**config.mk**
```make
export PLATFORM = asap7
export DESIGN_NAME = axis_adc_burst
export DESIGN_NICKNAME = d
export VERILOG_FILES = /design/src/rtl/axis_adc_burst.sv
export SDC_FILE = /design/constraint.sdc
export NUM_CORES = 1
export LEC_CHECK = 0
export BUFFER_PORTS_ARGS = -buffer_cell BUFx2_ASAP7_75t_R
export CAP_MARGIN = 20
export CORE_ASPECT_RATIO = 1.75
export CORE_MARGIN = 0.5
export CORE_UTILIZATION = 60
export CORNER = TC
export DETAILED_ROUTE_END_ITERATION = 7
export PLACE_DENSITY = 0.82
export SLEW_MARGIN = 20
export SYNTH_ARGS = -nofsm -noshare
export SYNTH_HDL_FRONTEND = slang
export SYNTH_SLANG_ARGS = --single-unit
```
**constraint.sdc**
```tcl
# times in ps, capacitances in fF
create_clock -name aclk -period 719 [get_ports aclk]
set_clock_uncertainty 10 [all_clocks]
set_input_delay 71.9 -clock aclk [delete_from_list [all_inputs] [get_ports aclk]]
set_output_delay 71.9 -clock aclk [all_outputs]
set_load 2 [all_outputs]
```
**src/rtl/axis_adc_burst.sv**
```systemverilog
// Burst / continuous multi-lane SPI ADC capture feeding an AXI4-Stream master
// through a small first-word-fall-through FIFO.
module axis_adc_burst #(
    parameter int NUM_SDI     = 2,
    parameter int DATA_WIDTH  = 32,
    parameter int SCK_DIV     = 1,
    parameter int CONV_CYCLES = 4,
    parameter int BURST_WIDTH = 16,
    parameter int FIFO_DEPTH  = 16
) (
    input  logic                   aclk,
    input  logic                   areset,
    input  logic                   trigger,
    input  logic [BURST_WIDTH-1:0] burst_len,
    input  logic                   stop,
    output logic                   spi_csn,
    output logic                   spi_sck,
    input  logic [NUM_SDI-1:0]     spi_sdi,
    output logic [DATA_WIDTH-1:0]  m_axis_tdata,
    output logic                   m_axis_tvalid,
    input  logic                   m_axis_tready,
    output logic                   m_axis_tlast,
    output logic                   busy,
    output logic                   overflow
);

    localparam int BEATS = DATA_WIDTH / NUM_SDI;
    localparam int BW    = $clog2(BEATS) + 1;
    localparam int CW    = 16;
    localparam int AW    = $clog2(FIFO_DEPTH);

    typedef enum logic [1:0] {S_IDLE, S_CONV, S_SHIFT, S_PUSH} state_t;

    state_t                 r_state, w_next;
    logic [CW-1:0]          r_cnt;
    logic [BW-1:0]          r_beat;
    logic [BURST_WIDTH-1:0] r_remaining;
    logic                   r_cont, r_stop, r_busy, r_csn, r_sck, r_overflow;
    logic [DATA_WIDTH-1:0]  r_shift;

    logic [DATA_WIDTH:0]    r_mem [FIFO_DEPTH];
    logic [AW:0]            r_wr, r_rd;

    logic w_accept, w_conv_done, w_half_done, w_last_beat, w_last;
    logic w_push, w_pop, w_empty, w_full, w_push_ok;
    logic [DATA_WIDTH:0] w_head;

    assign w_accept    = (r_state == S_IDLE) && !r_busy && trigger;
    assign w_conv_done = (r_cnt == CW'(CONV_CYCLES - 1));
    assign w_half_done = (r_cnt == CW'(SCK_DIV - 1));
    assign w_last_beat = (r_beat == BW'(BEATS - 1));
    assign w_last      = r_cont ? r_stop : (r_remaining == BURST_WIDTH'(1));

    assign w_empty   = (r_wr == r_rd);
    assign w_full    = (r_wr[AW] != r_rd[AW]) && (r_wr[AW-1:0] == r_rd[AW-1:0]);
    assign w_pop     = !w_empty && m_axis_tready;
    assign w_push    = (r_state == S_PUSH);
    // a pop in the same cycle frees the slot, so a full FIFO still accepts
    assign w_push_ok = w_push && (!w_full || w_pop);
    assign w_head    = r_mem[r_rd[AW-1:0]];

    assign spi_csn       = r_csn;
    assign spi_sck       = r_sck;
    assign busy          = r_busy;
    assign overflow      = r_overflow;
    assign m_axis_tvalid = !w_empty;
    assign m_axis_tdata  = w_empty ? '0 : w_head[DATA_WIDTH-1:0];
    assign m_axis_tlast  = !w_empty && w_head[DATA_WIDTH];

    // State register
    always_ff @(posedge aclk) begin
        if (areset) r_state <= S_IDLE;
        else        r_state <= w_next;
    end

    // Next-state decode; IDLE spends one cycle with busy set before CONV
    always_comb begin
        w_next = r_state;
        case (r_state)
            S_IDLE:  if (r_busy) w_next = S_CONV;
            S_CONV:  if (w_conv_done) w_next = S_SHIFT;
            S_SHIFT: if (r_sck && w_half_done && w_last_beat) w_next = S_PUSH;
            S_PUSH:  w_next = w_last ? S_IDLE : S_CONV;
            default: w_next = S_IDLE;
        endcase
    end

    // Sequencer datapath: counters, SPI pins, shift register, burst bookkeeping
    always_ff @(posedge aclk) begin
        if (areset) begin
            r_cnt       <= '0;
            r_beat      <= '0;
            r_remaining <= '0;
            r_cont      <= 1'b0;
            r_busy      <= 1'b0;
            r_csn       <= 1'b1;
            r_sck       <= 1'b0;
            r_shift     <= '0;
        end else begin
            case (r_state)
                S_IDLE: begin
                    if (w_accept) begin
                        r_remaining <= burst_len;
                        r_cont      <= (burst_len == '0);
                        r_busy      <= 1'b1;
                        r_cnt       <= '0;
                    end
                end
                S_CONV: begin
                    if (w_conv_done) begin
                        r_cnt  <= '0;
                        r_beat <= '0;
                        r_csn  <= 1'b0;
                        r_sck  <= 1'b0;
                    end else begin
                        r_cnt <= r_cnt + CW'(1);
                    end
                end
                S_SHIFT: begin
                    if (w_half_done) begin
                        r_cnt <= '0;
                        if (!r_sck) begin
                            r_sck   <= 1'b1;
                            r_shift <= (r_shift << NUM_SDI) | DATA_WIDTH'(spi_sdi);
                        end else begin
                            r_sck <= 1'b0;
                            if (w_last_beat) r_csn  <= 1'b1;
                            else             r_beat <= r_beat + BW'(1);
                        end
                    end else begin
                        r_cnt <= r_cnt + CW'(1);
                    end
                end
                S_PUSH: begin
                    r_cnt <= '0;
                    if (!r_cont && (r_remaining > BURST_WIDTH'(1)))
                        r_remaining <= r_remaining - BURST_WIDTH'(1);
                    if (w_last) r_busy <= 1'b0;
                end
                default: ;
            endcase
        end
    end

    // Stop latch, only meaningful for a continuous burst
    always_ff @(posedge aclk) begin
        if (areset || w_accept)           r_stop <= 1'b0;
        else if (r_busy && r_cont && stop) r_stop <= 1'b1;
    end

    // FIFO pointers and sticky overflow flag
    always_ff @(posedge aclk) begin
        if (areset) begin
            r_wr       <= '0;
            r_rd       <= '0;
            r_overflow <= 1'b0;
        end else begin
            if (w_push_ok)           r_wr       <= r_wr + (AW+1)'(1);
            if (w_pop)               r_rd       <= r_rd + (AW+1)'(1);
            if (w_push && !w_push_ok) r_overflow <= 1'b1;
        end
    end

    // FIFO storage: {last, data}
    always_ff @(posedge aclk) begin
        if (w_push_ok) r_mem[r_wr[AW-1:0]] <= {w_last, r_shift};
    end

endmodule

```
**asap7_excerpts/config.mk**
```make
# Some lines of asap7/config.mk
# The design's config.mk overrides what is set with ?=.
export DONT_USE_CELLS          = *x1p*_ASAP7* *xp*_ASAP7*
export DONT_USE_CELLS          += SDF* ICG*
export IO_PLACER_H             ?= M4
export IO_PLACER_V             ?= M5
export MIN_ROUTING_LAYER       ?= M2
export MIN_CLK_ROUTING_LAYER   ?= M4
export MAX_ROUTING_LAYER       ?= M7
```
**asap7_excerpts/tech.lef**
```lef
# Some lines of asap7/lef/asap7_tech_1x_201209.lef
LAYER M1
  TYPE ROUTING ;
  DIRECTION VERTICAL ;
  PITCH 0.036 ;
  WIDTH 0.018 ;
END M1
LAYER M2
  TYPE ROUTING ;
  DIRECTION HORIZONTAL ;
  WIDTH 0.018 ;
  PITCH 0.045 0.036 ;
END M2
LAYER M3
  TYPE ROUTING ;
  DIRECTION VERTICAL ;
  PITCH 0.036 ;
  WIDTH 0.018 ;
END M3
LAYER M4
  TYPE ROUTING ;
  DIRECTION HORIZONTAL ;
  PITCH 0.048 ;
  WIDTH 0.024 ;
END M4
LAYER M5
  TYPE ROUTING ;
  DIRECTION VERTICAL ;
  PITCH 0.048 ;
  WIDTH 0.024 ;
END M5
LAYER M6
  TYPE ROUTING ;
  DIRECTION HORIZONTAL ;
  PITCH 0.064 ;
  WIDTH 0.032 ;
END M6
LAYER M7
  TYPE ROUTING ;
  DIRECTION VERTICAL ;
  PITCH 0.064 ;
  WIDTH 0.032 ;
  TYPE ROUTING ;
  DIRECTION VERTICAL ;
END M7
# Some lines of asap7/lef/asap7sc7p5t_28_R_1x_220121a.lef
SITE asap7sc7p5t
  CLASS CORE ;
  SIZE 0.054 BY 0.270 ;
END asap7sc7p5t
```
**asap7_excerpts/setRC.tcl**
```tcl
# Some lines of asap7/setRC.tcl
# kohm/um and fF/um, for estimates until the routed wires are extracted.
set_layer_rc -layer M2 -resistance 4.62311E-02 -capacitance 1.84542E-01
set_layer_rc -layer M3 -resistance 3.63251E-02 -capacitance 1.53955E-01
set_layer_rc -layer M4 -resistance 2.03083E-02 -capacitance 1.89434E-01
set_layer_rc -layer M5 -resistance 1.93005E-02 -capacitance 1.71593E-01
set_layer_rc -layer M6 -resistance 1.18619E-02 -capacitance 1.76146E-01
set_layer_rc -layer M7 -resistance 1.25311E-02 -capacitance 1.47030E-01
set_wire_rc -signal -resistance 3.23151E-02 -capacitance 1.73323E-01
set_wire_rc -clock -resistance 5.13971E-02 -capacitance 1.44549E-01
```
**asap7_excerpts/cells.lib**
```liberty
/* Parts of the Liberty data used for synthesis and timing (excerpt, values as in the source).
   Cells: for some kinds of gate, the type with the most total area after synthesis of run 1. It
   also covers part of the worst setup path after layout of run 1. Delay tables are given for some
   arcs of that path. All files have the units and conditions of the first. Everything else is left
   out. */
/* asap7/lib/NLDM/asap7sc7p5t_AO_RVT_TT_nldm_211120.lib.gz */
library (asap7sc7p5t_AO_RVT_TT_nldm_211120) {
  delay_model : table_lookup;
  capacitive_load_unit (1,ff);
  leakage_power_unit : "1pW";
  time_unit : "1ps";
  voltage_unit : "1V";
  input_threshold_pct_fall : 50;
  input_threshold_pct_rise : 50;
  nom_temperature : 25;
  nom_voltage : 0.7;
  output_threshold_pct_fall : 50;
  output_threshold_pct_rise : 50;
  slew_lower_threshold_pct_fall : 10;
  slew_lower_threshold_pct_rise : 10;
  slew_upper_threshold_pct_fall : 90;
  slew_upper_threshold_pct_rise : 90;
  operating_conditions (PVT_0P7V_25C) {
    process : 1;
    temperature : 25;
    voltage : 0.7;
  }
  cell (AOI21x1_ASAP7_75t_R) {
    area : 0.11664;
    leakage_power () {
      value : 126.959;
    }
    pin (Y) {
      direction : output;
      function : "(!A1 * !B) + (!A2 * !B)";
    }
    pin (A1) {
      direction : input;
      capacitance : 1.11252;
    }
    pin (A2) {
      direction : input;
      capacitance : 0.963289;
    }
    pin (B) {
      direction : input;
      capacitance : 1.13437;
    }
  }
}
/* asap7/lib/NLDM/asap7sc7p5t_OA_RVT_TT_nldm_211120.lib.gz */
library (asap7sc7p5t_OA_RVT_TT_nldm_211120) {
  cell (OA211x2_ASAP7_75t_R) {
    area : 0.11664;
    leakage_power () {
      value : 158.446;
    }
    pin (Y) {
      direction : output;
      function : "(A1 * B * C) + (A2 * B * C)";
    }
    pin (A1) {
      direction : input;
      capacitance : 0.488092;
    }
    pin (A2) {
      direction : input;
      capacitance : 0.516908;
    }
    pin (B) {
      direction : input;
      capacitance : 0.393812;
    }
    pin (C) {
      direction : input;
      capacitance : 0.404454;
    }
  }
}
/* asap7/lib/NLDM/asap7sc7p5t_SEQ_RVT_TT_nldm_220123.lib */
library (asap7sc7p5t_SEQ_RVT_TT_nldm_220123) {
  cell (DFFHQNx1_ASAP7_75t_R) {
    area : 0.2916;
    leakage_power () {
      value : 229.737;
    }
    pin (QN) {
      direction : output;
      function : "IQN";
    }
    pin (CLK) {
      direction : input;
      capacitance : 0.474736;
    }
    pin (D) {
      direction : input;
      capacitance : 0.558822;
    }
    ff (IQN,IQNN) {
      clocked_on : "CLK";
      next_state : "!D";
    }
  }
}
/* asap7/lib/NLDM/asap7sc7p5t_SIMPLE_RVT_TT_nldm_211120.lib.gz */
library (asap7sc7p5t_SIMPLE_RVT_TT_nldm_211120) {
  lu_table_template (delay_template_7x7_x1) {
    variable_1 : input_net_transition;
    variable_2 : total_output_net_capacitance;
  }
  cell (AND3x1_ASAP7_75t_R) {
    area : 0.08748;
    leakage_power () {
      value : 100.76;
    }
    pin (Y) {
      direction : output;
      function : "(A * B * C)";
      timing () {
        related_pin : "C";
        timing_sense : positive_unate;
        timing_type : combinational;
        cell_fall (delay_template_7x7_x1) {
          index_1 ("5, 10, 20, 40, 80, 160, 320");
          index_2 ("0.72, 1.44, 2.88, 5.76, 11.52, 23.04, 46.08");
          values ( \
            "15.2217, 17.9227, 22.8361, 32.3047, 51.0386, 88.4037, 163.031", \
            "17.0598, 19.7513, 24.6789, 34.1354, 52.8242, 90.1979, 164.866", \
            "20.4921, 23.1757, 28.1149, 37.596, 56.3429, 93.7186, 168.351", \
            "25.9776, 28.7748, 33.8401, 43.3522, 62.1222, 99.5001, 174.129", \
            "33.5416, 36.483, 41.5734, 51.1135, 69.9449, 107.366, 182.001", \
            "43.6568, 46.8735, 52.1871, 61.8455, 80.6515, 118.115, 192.813", \
            "57.1916, 60.8755, 66.6782, 76.5294, 95.3139, 132.64, 207.373" \
          );
        }
      }
    }
    pin (A) {
      direction : input;
      capacitance : 0.589755;
    }
    pin (B) {
      direction : input;
      capacitance : 0.553015;
    }
    pin (C) {
      direction : input;
      capacitance : 0.55229;
    }
  }
  cell (OR3x1_ASAP7_75t_R) {
    area : 0.08748;
    pin (Y) {
      direction : output;
      function : "(A) + (B) + (C)";
      timing () {
        related_pin : "C";
        timing_sense : positive_unate;
        timing_type : combinational;
        cell_fall (delay_template_7x7_x1) {
          index_1 ("5, 10, 20, 40, 80, 160, 320");
          index_2 ("0.72, 1.44, 2.88, 5.76, 11.52, 23.04, 46.08");
          values ( \
            "27.9606, 31.5357, 37.4773, 47.77, 66.8839, 104.335, 178.991", \
            "29.074, 32.6708, 38.621, 48.8835, 68.0187, 105.477, 180.134", \
            "31.1625, 34.7543, 40.6799, 50.9759, 70.111, 107.56, 182.219", \
            "34.8504, 38.4776, 44.4442, 54.7112, 73.8859, 111.315, 185.969", \
            "40.131, 43.9123, 50.0861, 60.5315, 79.814, 117.305, 191.944", \
            "47.9471, 51.9898, 58.5046, 69.3361, 88.8213, 126.511, 201.259", \
            "60.1479, 64.6324, 71.6151, 82.9485, 102.859, 140.383, 215.225" \
          );
        }
      }
    }
    pin (A) {
      direction : input;
      capacitance : 0.591509;
    }
    pin (B) {
      direction : input;
      capacitance : 0.553062;
    }
    pin (C) {
      direction : input;
      capacitance : 0.553348;
    }
  }
}
```
=== Word-level counts from Yosys, hierarchy flattened ===
Memories as Yosys holds them, arrays and structs flattened. A register that Yosys moved wholly into a read port is not among the register bits.
Index checks and enable logic that the tools add are counted.

* Bits in registers: 87
* RAM bits: 528
* Output and inout port bits: 38
* Word-level logic and storage cells: 107
* Memories kept: 1

* $add $sub $neg: 5
* $lt $le $gt $ge: 1
* Eq/ne operators: 19
* Muxes and demuxes: 34
* Bitwise logic cells: 2
* Reductions and logical operators: 32

{| class="wikitable"
|+ Memory list
! memory !! depth !! bits a word !! read ports !! clocked after memory_dff !! write ports !! RTL line !! source
|-
| r_mem || 16 || 33 || 1 || 1 || 1 || 41 || <nowiki>logic [DATA_WIDTH:0] r_mem [FIFO_DEPTH];</nowiki>
|}

{| class="wikitable"
|+ Operators by type and width
! cell !! number
|-
| 16-bit two-way mux || 5
|-
| 16-bit one-hot mux with 4 select lines || 1
|-
| 16-bit zero test || 2
|-
| 32-bit two-way mux || 1
|-
| 32-bit by 2-bit OR with 32-bit output || 1
|-
| 16-bit one-hot mux with 2 select lines || 1
|-
| 5-bit two-way mux || 4
|-
| 2-bit != test (second input constant) || 9
|-
| 16-bit by 1-bit adder with 16-bit output (second input constant) || 1
|-
| 16-bit by 1-bit == test with 1-bit output (second input constant) || 1
|-
| 16-bit by 2-bit == test with 1-bit output (second input constant) || 1
|-
| 16-bit by 1-bit > comparator with 1-bit output (second input constant) || 1
|-
| 16-bit by 1-bit subtractor with 16-bit output (second input constant) || 1
|-
| 5-bit by 1-bit adder with 5-bit output (second input constant) || 3
|-
| 3-bit AND reduction || 5
|-
| 1-bit logical AND || 12
|-
| 1-bit two-way mux || 12
|-
| 5-bit one-hot mux with 2 select lines || 1
|-
| 5-bit AND reduction || 2
|-
| 4-bit two-way mux || 2
|-
| 2-bit one-hot mux with 4 select lines || 1
|-
| 2-bit two-way mux || 3
|-
| 1-bit one-hot mux with 2 select lines || 3
|-
| 5-bit by 4-bit == test with 1-bit output (second input constant) || 1
|-
| other kinds (12) || 19
|}

=== Depth between registers and ports, before layout ===
Gate-level depths: netlist of run 1.

* Depth in word-level cells: 7
* Depth in mapped cells: 8

=== Least setup slack after synthesis of run 1 ===
No wires, ideal clock.

* Path type: reg2out
* Start: reg with a tool-made name
* End: out m_axis_tdata[24]
* Arrival: 261.0 ps
* Data required time: 637.1 ps
* Setup slack: 376.1 ps
* Cell stages (with the launch flop): 9
* Buffers on the path: 3
* Path through: DFFHQNx1 -> BUFx2 -> BUFx2 -> BUFx2 -> NAND2x1 -> OA211x2 -> OR3x1 -> AND3x1 -> OA21x2

{| class="wikitable"
|+ RTL lines
! item !! RTL line !! source
|-
| to (decl) || 19 || <nowiki>output logic [DATA_WIDTH-1:0] m_axis_tdata,</nowiki>
|}

=== Cells and area after synthesis of run 1, for the excerpt's cell types ===
{| class="wikitable"
|+ Instances and area
! cell !! number !! area of all instances (um2)
|-
| DFFHQNx1 || 619 || 180.500
|-
| AOI21x1 || 521 || 60.769
|-
| AND3x1 || 599 || 52.401
|-
| OA211x2 || 311 || 36.275
|-
| OR3x1 || 143 || 12.510
|-
| other types (31) || 1292 || 103.737
|-
| total || 3485 || 446.192
|}

=== Cell delays on the worst setup path of the routed design of run 1 ===
Extracted parasitics: loads include the wires, and delays are computed at the effective capacitance, not at the whole load.

* Path type: reg2out
* Clock arrival at the launching flip-flop: 104.3 ps

{| class="wikitable"
|+ Arc by arc
! cell !! pins !! edge in and out !! input wire delay (ps) !! input slew (ps) !! output load (fF) !! cell delay (ps)
|-
| DFFHQNx3 || CLK->QN || rise->fall || 0.0 || 19.2 || 42.75 || 128.5
|-
| BUFx10 || A->Y || fall->fall || 8.9 || 140.8 || 70.27 || 63.2
|-
| OA211x2 || A2->Y || fall->fall || 74.4 || 237.1 || 0.73 || 76.8
|-
| OR3x1 || C->Y || fall->fall || 0.1 || 18.9 || 1.15 || 33.0
|-
| AND3x1 || C->Y || fall->fall || 0.2 || 18.7 || 0.86 || 20.5
|-
| OA21x2 || A1->Y || fall->fall || 0.1 || 10.5 || 0.66 || 23.4
|-
| BUFx2 || A->Y || fall->fall || 0.1 || 8.6 || 2.28 || 21.3
|}

* Arrival: 555.0 ps
* Data required time: 637.1 ps
* Setup slack: 82.1 ps

==> results by group, run 1 <==
Run
  • Count of maximum capacitance violations: 0

Clock network
  • Number of CTS-inserted buffers: 29
  • Number of clock sinks: around 620
  • Maximum level of the CTS H-tree: 1
  • Clock-pin slew reported for the worst setup and hold paths after clock tree synthesis: 20 ps
  • Latest clock arrival within the worst-skew pair: roughly 100 ps
  • Clock Tree Root: BUFx8_ASAP7_75t_R
  • CTS tree: built
  • Post-CTS Setup Repair Bufs: 0
  • Maximum number of buffers from clock root to sink: 3

Detailed routing
  • DR DRC count: 0
  • Pre-Repair DR Iteration Count: 6
  • Vias: just over 30000
  • Average via count per standard cell: between 8 and 9
  • Number of nets with antenna violations after routing: 0
  • WL M4: 1.157 mm
  • Total length of routed M3 wires: about 5.4 mm
  • M2 wire length: 3.075 mm
  • Average wire per standard cell: about 2.7 µm
  • Wire length reported by the detailed router: slightly below 10 mm
  • Number of DRC violations after detailed-routing iteration 0: around 800

Timing
  • Tightest hold margin: about 4.6 ps
  • Accumulated negative setup slack: 0 ps
  • Time the worst path needs with I/O delays and setup: around 640 ps
  • Hold violation count in the final report: 0
  • Setup-violating endpoint count in the final report: 0
  • Unrepaired setup endpoints after global routing: no
  • Transition time at the pin with the least slew margin: 354.6 ps
  • Max-slew violations: 63
  • Slew Limit Headroom: -10.80%
  • Post-route fraction of the period consumed by the critical path: between 80 and 90%
  • Max Fclk: roughly 1600 MHz

GRT
  • Pin count of the biggest net entering global routing: 137
  • Via count of the first global-routing pass: ~29000
  • GRT Total Usage: 14.36%
  • Remaining global-route overflow: 0
  • Global-route wire length before repair: roughly 15 mm

Hold path
  • Type of the most critical hold path: in2reg

Synthesis
  • Share of Yosys cell area claimed by the top area cell type: 40.45%
  • Area of the mapped netlist: 446.2 µm²
  • Number of distinct library cells after synthesis: 36
  • Mapped Nets: roughly 3500
  • Synthesized instance count: between 3000 and 4000
  • Portion of the post-synthesis area used by sequential elements: 40.45%
  • Largest area contributor in the synthesized netlist: DFFHQNx1_ASAP7_75t_R
  • Syn. warnings: 1
  • Top-count cell post-synth: DFFHQNx1_ASAP7_75t_R
  • Predominant post-synthesis flop cell: DFFHQNx1_ASAP7_75t_R
  • FF+latch count, synth: between 600 and 700
  • Synth top area cells: DFFHQNx1_ASAP7_75t_R, AOI21x1_ASAP7_75t_R, AND3x1_ASAP7_75t_R
  • Async SR Flop Fraction: 0%
  • Cell types with the highest counts after synthesis: DFFHQNx1_ASAP7_75t_R, AND3x1_ASAP7_75t_R, AOI21x1_ASAP7_75t_R
  • Average footprint of a synthesized cell: approximately 0.13 µm²

Critical path
  • Worst-path fanout max: between 70 and 80
  • Data arrival time at the worst-slack endpoint: roughly 560 ps
  • Crit path launch type: flop
  • Number of buffer and inverter instances along the worst setup path: 2
  • Endpoint class of the critical path: primary output
  • Slowest library cell on the worst path: DFFHQNx3_ASAP7_75t_R
  • Setup CP Type: reg2out
  • Dominant delay contributor by cell family on the critical path: flip-flops
  • Slowest cell delay on critical path: roughly 130 ps
  • Data required time of the worst path: roughly 640 ps
  • Cells traversed along the worst timing path: BUFx10, OA211x2, OR3x1, AND3x1, OA21x2, BUFx2

Status
  • Result of the run: finished with violations
  • Violated checks: slew limit

Floorplanning
  • IO Pins: 61
  • Horizontal die dimension: between 20 and 25 µm
  • Placement row count: between 100 and 150
  • Die Footprint: roughly 800 µm²
  • Die Height: about 37 µm
  • Starting density of the core: 60.39%
  • Core Region: between 700 and 800 µm²

Power and ir drop
  • Lkg Pwr: 465.8 nW
  • Maximum vdd ir drop: 2.866 mV
  • Cell Pwr Density: between 3000 and 4000 mW/mm²

Finish
  • Synthesis-to-layout area growth: 0.2418%
  • Final-stage net count: 3298
  • Share of post-route cells with drive strength above 1: 19.44%
  • Antenna diode instance count: 0
  • Area of all placed cells without fillers: approximately 450 µm²

Place
  • Final Wtd Congestion: roughly 0.56
  • Post-detailed-placement cell area: roughly 430 µm²
  • Port-buffer cells: 60
  • Final HPWL from detailed placement: between 5 and 6 mm
routing by layer:
| layer | GRT usage, % | up-vias | part of all wire [%] |
|---|---|---|---|
| M7 | 0 | - | 0 |
| M6 | 0 | 0 | 0 |
| M3 | 33.02 | 2140 | 55 |
| M4 | 1.906 | 150 | 12 |
| M5 | 2.063 | 0 | 1.8 |
| M1 | - | 11510 | - |
| M2 | 31.93 | 17200 | 31 |
flip-flops by register name, indices dropped and copies added (netlist names), named ones only:
register     cells
spi_sck          1
busy             1
r_cnt           16
r_rd             5
r_shift         32
spi_csn          1
overflow         1
r_beat           5
r_state          2
r_stop           1
r_cont           1
r_wr             5
r_mem          528
r_remaining     16
layout by cell type (no fill, tap or decap), types with 35 or more instances in the layout:
cell type / instances
DFFHQNx1_ASAP7_75t_R: 616
AND3x1_ASAP7_75t_R: 599
AOI21x1_ASAP7_75t_R: 521
INVx1_ASAP7_75t_R: 332
OA211x2_ASAP7_75t_R: 311
NAND2x1_ASAP7_75t_R: 309
OR3x1_ASAP7_75t_R: 143
BUFx2_ASAP7_75t_R: 79
OA21x2_ASAP7_75t_R: 63
AO21x1_ASAP7_75t_R: 42
BUFx3_ASAP7_75t_R: 40
AND2x2_ASAP7_75t_R: 35
repair_timing:
| item | 4_1_cts | 5_1_grt |
|---|---|---|
| resized for setup | 0 | 0 |
| hold endpoints to repair | 13 | 2 |
| hold buffers | 14 | 2 |
layout make-up:
class | count | area [µm²]
Clock buffer | 40 | 11.24
Clock inverter | 13 | 1.473
Fill cell | 3546 | 291.5
Inverter | 335 | 14.71
Multi-Input combinational cell | 2161 | 219.5
Sequential cell | 619 | 180.6
Tap cell | 266 | 7.757
Timing Repair Buffer | 129 | 11.98
tightest hold or removal path, stage by stage:
cell,delay (ps)
BUFx2_ASAP7_75t_R,16
AND2x2_ASAP7_75t_R,20
OAI21x1_ASAP7_75t_R,13
AOI21x1_ASAP7_75t_R,11
cells by family (layout without fill, tap and decap cells):
logic type      Yosys count  count (layout)  share of synthesized area (%)
compound gates          975             975                          25.22
xor+xnor                 18              18                         0.6470
buf+inv                 705             517                          10.34
flops                   619             619                          40.45
simple gates           1168            1168                          23.34
metrics by stage:
step | setup slack, ps | std cells | utilization, % | power [W]
final | 82.10 | 3563 | 60.54 | 0.001774
after global placement | 220.3 | 3488 | 58.46 | 0.001108
after detailed placement | 213.4 | 3488 | 58.46 | 0.001109
after floorplan | 376.1 | 3485 | - | 0.001102
after global routing | 101.3 | 3563 | 60.54 | 0.001795
after CTS | 131.0 | 3555 | 60.32 | 0.001772
report_power, final:
part | switching [W] | total (W) | internal (W)
combinational | 0.0000227 | 0.0000456 | 0.0000226
sequential | 0.00000639 | 0.00103 | 0.00102
clock | 0.000361 | 0.000703 | 0.000342
total | 0.000390 | 0.00177 | 0.00138
final timing paths:
check	to	slack, ps	cells past startpoint	from
worst max-delay path	m_axis_tdata[2]	82	6	flop
worst min-delay path	r_remaining[12]	5	4	burst_len[12]
worst max register to register	r_mem[12][4]	188	5	r_wr[2]
worst min register to register	r_mem[1][15]	42	1	r_mem[1][15]
No activity file was read; power rests on OpenSTA's default activity.
==> inputs of run 2 (changes only) <==
Settings changed: GPL_TIMING_DRIVEN set to 0, SKIP_CTS_REPAIR_TIMING set to 1.
Clock period 719 ps to 630 ps, I/O delays scaled along.
==> run 2 against run 1 <==
The run now ends clean. Sequential power up 14%. Flip-flop and latch count unchanged. Critical path depth up 2. Final cell count up 9.2%. Worst hold slack worse by 0.93 ps. Wire length up 16%. Core utilization up 3.8 points. Via count up 5.5%. Clock power up 30%. First-iteration DRC count down 3.6%.
==> results by group, run 2 (synthesis gave the netlist of run 1 again) <==
Timing
  • Setup-violating endpoint count in the final report: 0
  • Unrepaired setup endpoints after global routing: no
  • Slew Limit Headroom: roughly 73%
  • Max-slew violations: 0
  • Hold violation count in the final report: 0
  • Time the worst path needs with I/O delays and setup: 581.0 ps
  • Post-route fraction of the period consumed by the critical path: 92.22%
  • Max Fclk: about 1700 MHz
  • Accumulated negative setup slack: 0 ps
  • Transition time at the pin with the least slew margin: ~87 ps

Critical path
  • R2r setup slk: roughly 260 ps
  • Data arrival time at the worst-slack endpoint: 508 ps
  • Endpoint class of the critical path: primary output
  • Data required time of the worst path: ~560 ps
  • Worst reg2reg startpoint: r_wr[0]
  • Worst-path fanout max: 10
  • Setup CP Type: reg2out
  • Worst reg2reg path endpoint: r_mem[9][1]
  • Crit path launch type: flop
  • Length in cells of the worst reg-to-reg path: 7
  • Critical path capture point: m_axis_tdata[30]

Place
  • Final HPWL from detailed placement: between 9 and 10 mm
  • Port-buffer cells: slightly below 60
  • Instance count after placement with tap cells included: 3810
  • Final Wtd Congestion: approximately 0.67

Clock network
  • Latest clock arrival within the worst-skew pair: around 110 ps
  • CTS tree: built
  • Clock-pin slew reported for the worst setup and hold paths after clock tree synthesis: just over 20 ps
  • Number of clock sinks: between 600 and 700
  • Clock Tree Root: BUFx8_ASAP7_75t_R
  • Number of CTS-inserted buffers: 30
  • Maximum number of buffers from clock root to sink: 3
  • Maximum level of the CTS H-tree: 1

Floorplanning
  • IO Pins: between 60 and 70
  • Horizontal die dimension: around 22 µm
  • Die Footprint: roughly 800 µm²
  • Placement row count: 133
  • Die Height: 37.08 µm
  • Starting density of the core: approximately three fifths
  • Core Region: 738.8 µm²

GRT
  • Via count of the first global-routing pass: between 20000 and 30000
  • GRT Total Usage: between 15 and 20%
  • Pin count of the biggest net entering global routing: 29
  • Remaining global-route overflow: 0
  • Global-route wire length before repair: 16.46 mm

Power and ir drop
  • Switching share of total power: between 20% and 30%
  • Power Internal: roughly 0.0017 W
  • Maximum vdd ir drop: between 2 and 3 mV
  • Fraction of power consumed by the clock network: 42.8%
  • Power dissipated by switching net loads: 0.0004652 W
  • Gate power share: about 2.7%
  • Lkg Pwr: around 520 nW
  • Cell Pwr Density: ~4500 mW/mm²
  • Sequential group share of total power: 54.6%

Finish
  • Antenna diode instance count: 0
  • Final-stage net count: roughly 3600
  • Most common cell after layout, fill and taps aside: DFFHQNx1_ASAP7_75t_R
  • Share of post-route cells with drive strength above 1: 26.57%
  • Synthesis-to-layout area growth: 6.594%
  • Number of flip-flops in the largest register: ~530
  • Non-filler instance count after layout: 3891
  • Leading cell types in the layout, fill and taps excluded: DFFHQNx1_ASAP7_75t_R, AND3x1_ASAP7_75t_R, AOI21x1_ASAP7_75t_R, BUFx2_ASAP7_75t_R, INVx1_ASAP7_75t_R

Run
  • Count of maximum capacitance violations: 0

Detailed routing
  • Average via count per standard cell: roughly 8.4
  • Number of nets with antenna violations after routing: 0
  • Number of DRC violations after detailed-routing iteration 0: 768
  • Wire length reported by the detailed router: approximately 11 mm
  • Vias: around 33000
  • DR DRC count: 0
  • Average wire per standard cell: 2.917 µm
  • Pre-Repair DR Iteration Count: 4

Hold path
  • Type of the most critical hold path: in2reg

Status
  • Result of the run: completed
[run 2: changes by cell type in the layout (fill, tap and decap cells not counted), moves of 2 or more]
cell                  before  now
BUFx3_ASAP7_75t_R         40   43
BUFx24_ASAP7_75t_R         4    8
BUFx6f_ASAP7_75t_R         5   45
BUFx10_ASAP7_75t_R         6    3
INVx1_ASAP7_75t_R        332  335
BUFx2_ASAP7_75t_R         79  364
INVx2_ASAP7_75t_R          2    0
DFFHQNx1_ASAP7_75t_R     616  619
DFFHQNx2_ASAP7_75t_R       2    0
INVx6_ASAP7_75t_R          5    2
[run 2: power groups by stage]
stage / clock (W) / sequential, W / combinational (W)
6_report: 0.000915 / 0.00117 / 0.0000569
2_1_floorplan: 0 / 0.00121 / 0.0000445
3_3_place_gp: 0 / 0.00121 / 0.0000534
4_1_cts: 0.000906 / 0.00117 / 0.0000539
5_1_grt: 0.000936 / 0.00117 / 0.0000588
3_5_place_dp: 0 / 0.00121 / 0.0000538
[run 2: worst min path at each step]
stage                                end         start  cells past startpoint
after global placement      r_mem[7][23]  r_mem[7][23]                      1
after detailed placement    r_mem[9][26]  r_mem[9][26]                      1
after CTS                         r_cont  burst_len[1]                      3
after global routing      r_remaining[4]        areset                      4
final                     r_remaining[4]        areset                      4
after floorplan             r_mem[3][31]  r_mem[3][31]                      1
[run 2: cell type report]
class | count | area [µm²]
Timing Repair Buffer | 84 | 6.124
Multi-Input combinational cell | 2161 | 219.5
Sequential cell | 619 | 180.5
Fill cell | 3946 | 263.2
Clock buffer | 44 | 13.76
Inverter | 335 | 14.65
Buffer | 370 | 31.49
Clock inverter | 12 | 1.779
Tap cell | 266 | 7.757
[run 2: layer usage]
layer  global-route usage [%]  wire length, µm
M4                      1.743             1058
M3                      41.38             6614
M5                      3.998              417
M6                          0                0
M2                      32.34             3258
M7                          0                0
[run 2: critical path, stage by stage (launching register included)]
cell                  delay, ps
DFFHQNx1_ASAP7_75t_R         86
INVx1_ASAP7_75t_R            46
BUFx2_ASAP7_75t_R            58
BUFx2_ASAP7_75t_R            55
OA211x2_ASAP7_75t_R          52
OR3x1_ASAP7_75t_R            31
AND3x1_ASAP7_75t_R           19
OA21x2_ASAP7_75t_R           24
BUFx2_ASAP7_75t_R            21
[run 2: through the flow]
stage	hold WS [ps]	cell area, µm²	utilization (%)	power, W	setup slack [ps]
after floorplan	41.52	446.2	-	0.001258	296.0
after global placement	42.53	458.2	62.03	0.001267	177.4
after detailed placement	43.03	458.2	62.03	0.001268	177.7
after CTS	-31.17	473.8	64.13	0.002132	59.09
after global routing	0.8482	475.6	64.38	0.002161	43.54
final	3.713	475.6	64.38	0.002140	49.00
==> inputs of run 3 (changes only) <==
Settings changed: CORE_UTILIZATION 60 to 40, PLACE_DENSITY 0.82 to 0.6.
==> run 3 against run 2 <==
Combinational power down 3%. Worst hold slack better by 1.1 ps. Critical endpoint is now m_axis_tdata[26]. Critical path depth stayed put. Largest power group unchanged. Count of clock-buffer cells in the layout grew 6. Final area grew 1.2%. Wire length grew 13%. Global-route usage shrank 4.0 points. Final cell count increased by 3.2%. Flip-flop and latch count unchanged.
==> results by group, run 3 (synthesis gave the netlist of run 1 again) <==
Critical path
  • Crit path top cell by count: BUFx2_ASAP7_75t_R
  • Crit path launch type: flop
  • Data required time of the worst path: between 500 and 600 ps
  • Cells traversed along the worst timing path: INVx1, BUFx2, BUFx2, OA211x2, OR3x1, AND3x1, OA21x2, BUFx2
  • Data arrival time at the worst-slack endpoint: about 530 ps
  • Worst-path fanout max: 10
  • Setup CP Type: reg2out
  • Endpoint class of the critical path: primary output
  • Slowest library cell on the worst path: DFFHQNx1_ASAP7_75t_R
  • Slowest cell delay on critical path: around 94 ps

Clock network
  • Clock Tree Root: BUFx16f_ASAP7_75t_R
  • Clock-pin slew reported for the worst setup and hold paths after clock tree synthesis: 18 ps
  • Maximum number of buffers from clock root to sink: 3
  • Number of CTS-inserted buffers: 31
  • CTS tree: built
  • Maximum level of the CTS H-tree: 1
  • Number of clock sinks: around 620
  • Latest clock arrival within the worst-skew pair: roughly 94 ps

Detailed routing
  • DR DRC count: 0
  • Number of nets with antenna violations after routing: 0
  • Vias: roughly 32000
  • Wire length reported by the detailed router: 12.88 mm
  • Pre-Repair DR Iteration Count: 5
  • Average wire per standard cell: approximately 3.2 µm
  • Average via count per standard cell: 7.965
  • Number of DRC violations after detailed-routing iteration 0: between 500 and 600

Finish
  • Most common cell after layout, fill and taps aside: DFFHQNx1_ASAP7_75t_R
  • Filler Cell Count: 5614
  • Final-stage net count: 3607
  • Number of flip-flops in the largest register: about 530
  • Leading cell types in the layout, fill and taps excluded: DFFHQNx1_ASAP7_75t_R, AND3x1_ASAP7_75t_R, AOI21x1_ASAP7_75t_R, BUFx2_ASAP7_75t_R, INVx1_ASAP7_75t_R
  • Antenna diode instance count: 0
  • Synthesis-to-layout area growth: 7.914%
  • Share of post-route cells with drive strength above 1: 26.18%

Power and ir drop
  • Design Power: around 0.0023 W
  • Fraction of power consumed by the clock network: ~46%
  • Cell Pwr Density: about 4800 mW/mm²
  • Power Internal: approximately 0.0018 W
  • Lkg Pwr: approximately 520 nW
  • Switching share of total power: 20.14%
  • Gate power share: between 2 and 2.5%
  • Maximum vdd ir drop: around 2.6 mV
  • Power dissipated by switching net loads: between 0.0004 and 0.0005 W
  • Sequential group share of total power: 51.2%

Floorplanning
  • Placement row count: between 150 and 200
  • Die Height: about 45 µm
  • Die Footprint: approximately 0.0012 mm²
  • Horizontal die dimension: approximately 26 µm
  • IO Pins: 61
  • Starting density of the core: ~40%
  • Core Region: 0.001107 mm²

Timing
  • Max Fclk: 1650 MHz
  • Transition time at the pin with the least slew margin: between 100 and 150 ps
  • Unrepaired setup endpoints after global routing: no
  • Hold violation count in the final report: 0
  • Post-route fraction of the period consumed by the critical path: a little over nine tenths
  • Max-slew violations: 0
  • Time the worst path needs with I/O delays and setup: 606.2 ps
  • Setup-violating endpoint count in the final report: 0
  • Accumulated negative setup slack: 0 ps
  • Slew Limit Headroom: between 60% and 70%

GRT
  • Global-route wire length before repair: between 15 and 20 mm
  • Remaining global-route overflow: 0
  • GRT Total Usage: approximately 13%
  • Via count of the first global-routing pass: a little under 30000
  • Pin count of the biggest net entering global routing: 27

Status
  • Result of the run: completed

Place
  • Port-buffer cells: 59
  • Final Wtd Congestion: ~0.63
  • Final HPWL from detailed placement: about 10 mm

Run
  • Count of maximum capacitance violations: 0

Hold path
  • Type of the most critical hold path: in2reg
## run 3: path summary, 6_finish.rpt
| path | from | endpoint | slack (ps) | cells past startpoint |
|---|---|---|---|---|
| worst max-delay path | flop | m_axis_tdata[26] | 24 | 8 |
| worst min-delay path | m_axis_tready | flop | 5 | 3 |
| worst max register to register | r_wr[0] | r_mem[6][1] | 253 | 8 |
| worst min register to register | r_mem[9][23] | r_mem[9][23] | 43 | 1 |
## run 3: area by class of cell
cell class / instances / area, µm² / share of cell area [%]
clock buffers: 50 / 17.83 / 3.703
flip-flops and latches: 619 / 180.5 / 37.49
multi-input cells: 2161 / 219.5 / 45.60
repair buffers: 66 / 4.811 / 0.9992
inverters: 335 / 14.65 / 3.043
plain buffers: 370 / 31.49 / 6.540
clock inverters: 5 / 0.7727 / 0.1605
well taps: 408 / 11.90 / 2.471
## run 3: worst max-delay path, delay by kind of cell (launching register included)
family | cells | cell delay, ps
compound gates | 2 | 80
buf+inv | 4 | 200
flops | 1 | 94
simple gates | 2 | 52
## run 3: through the flow
step | hold WS (ps) | setup slack, ps | instance area [µm²] | std cells | util [%]
after CTS | -17.37 | 36.10 | 481.0 | 4007 | 43.43
after floorplan | 41.52 | 296.0 | 446.2 | 3485 | -
after global placement | 42.53 | 139.6 | 462.4 | 3952 | 41.75
final | 4.825 | 23.76 | 481.5 | 4014 | 43.48
after global routing | 0.4923 | 24.64 | 481.5 | 4014 | 43.48
after detailed placement | 42.94 | 139.4 | 462.4 | 3952 | 41.75
## run 3: metal layers
metal | GRT usage (%) | vias up | routed length, µm
M1 | - | 12130 | -
M2 | 22.99 | 18280 | 4045
M3 | 33.16 | 1347 | 7808
M4 | 1.482 | 222 | 681
M5 | 2.434 | 0 | 342
M6 | 0 | 0 | 0
M7 | 0 | - | 0
## run 3: power groups by stage
stage               sequential (W)  combinational (W)  clock (W)
floorplan                  0.00121          0.0000445          0
global placement           0.00121          0.0000541          0
detailed placement         0.00121          0.0000541          0
CTS                        0.00117          0.0000542    0.00107
global route               0.00117          0.0000575    0.00109
finish                     0.00117          0.0000550    0.00106
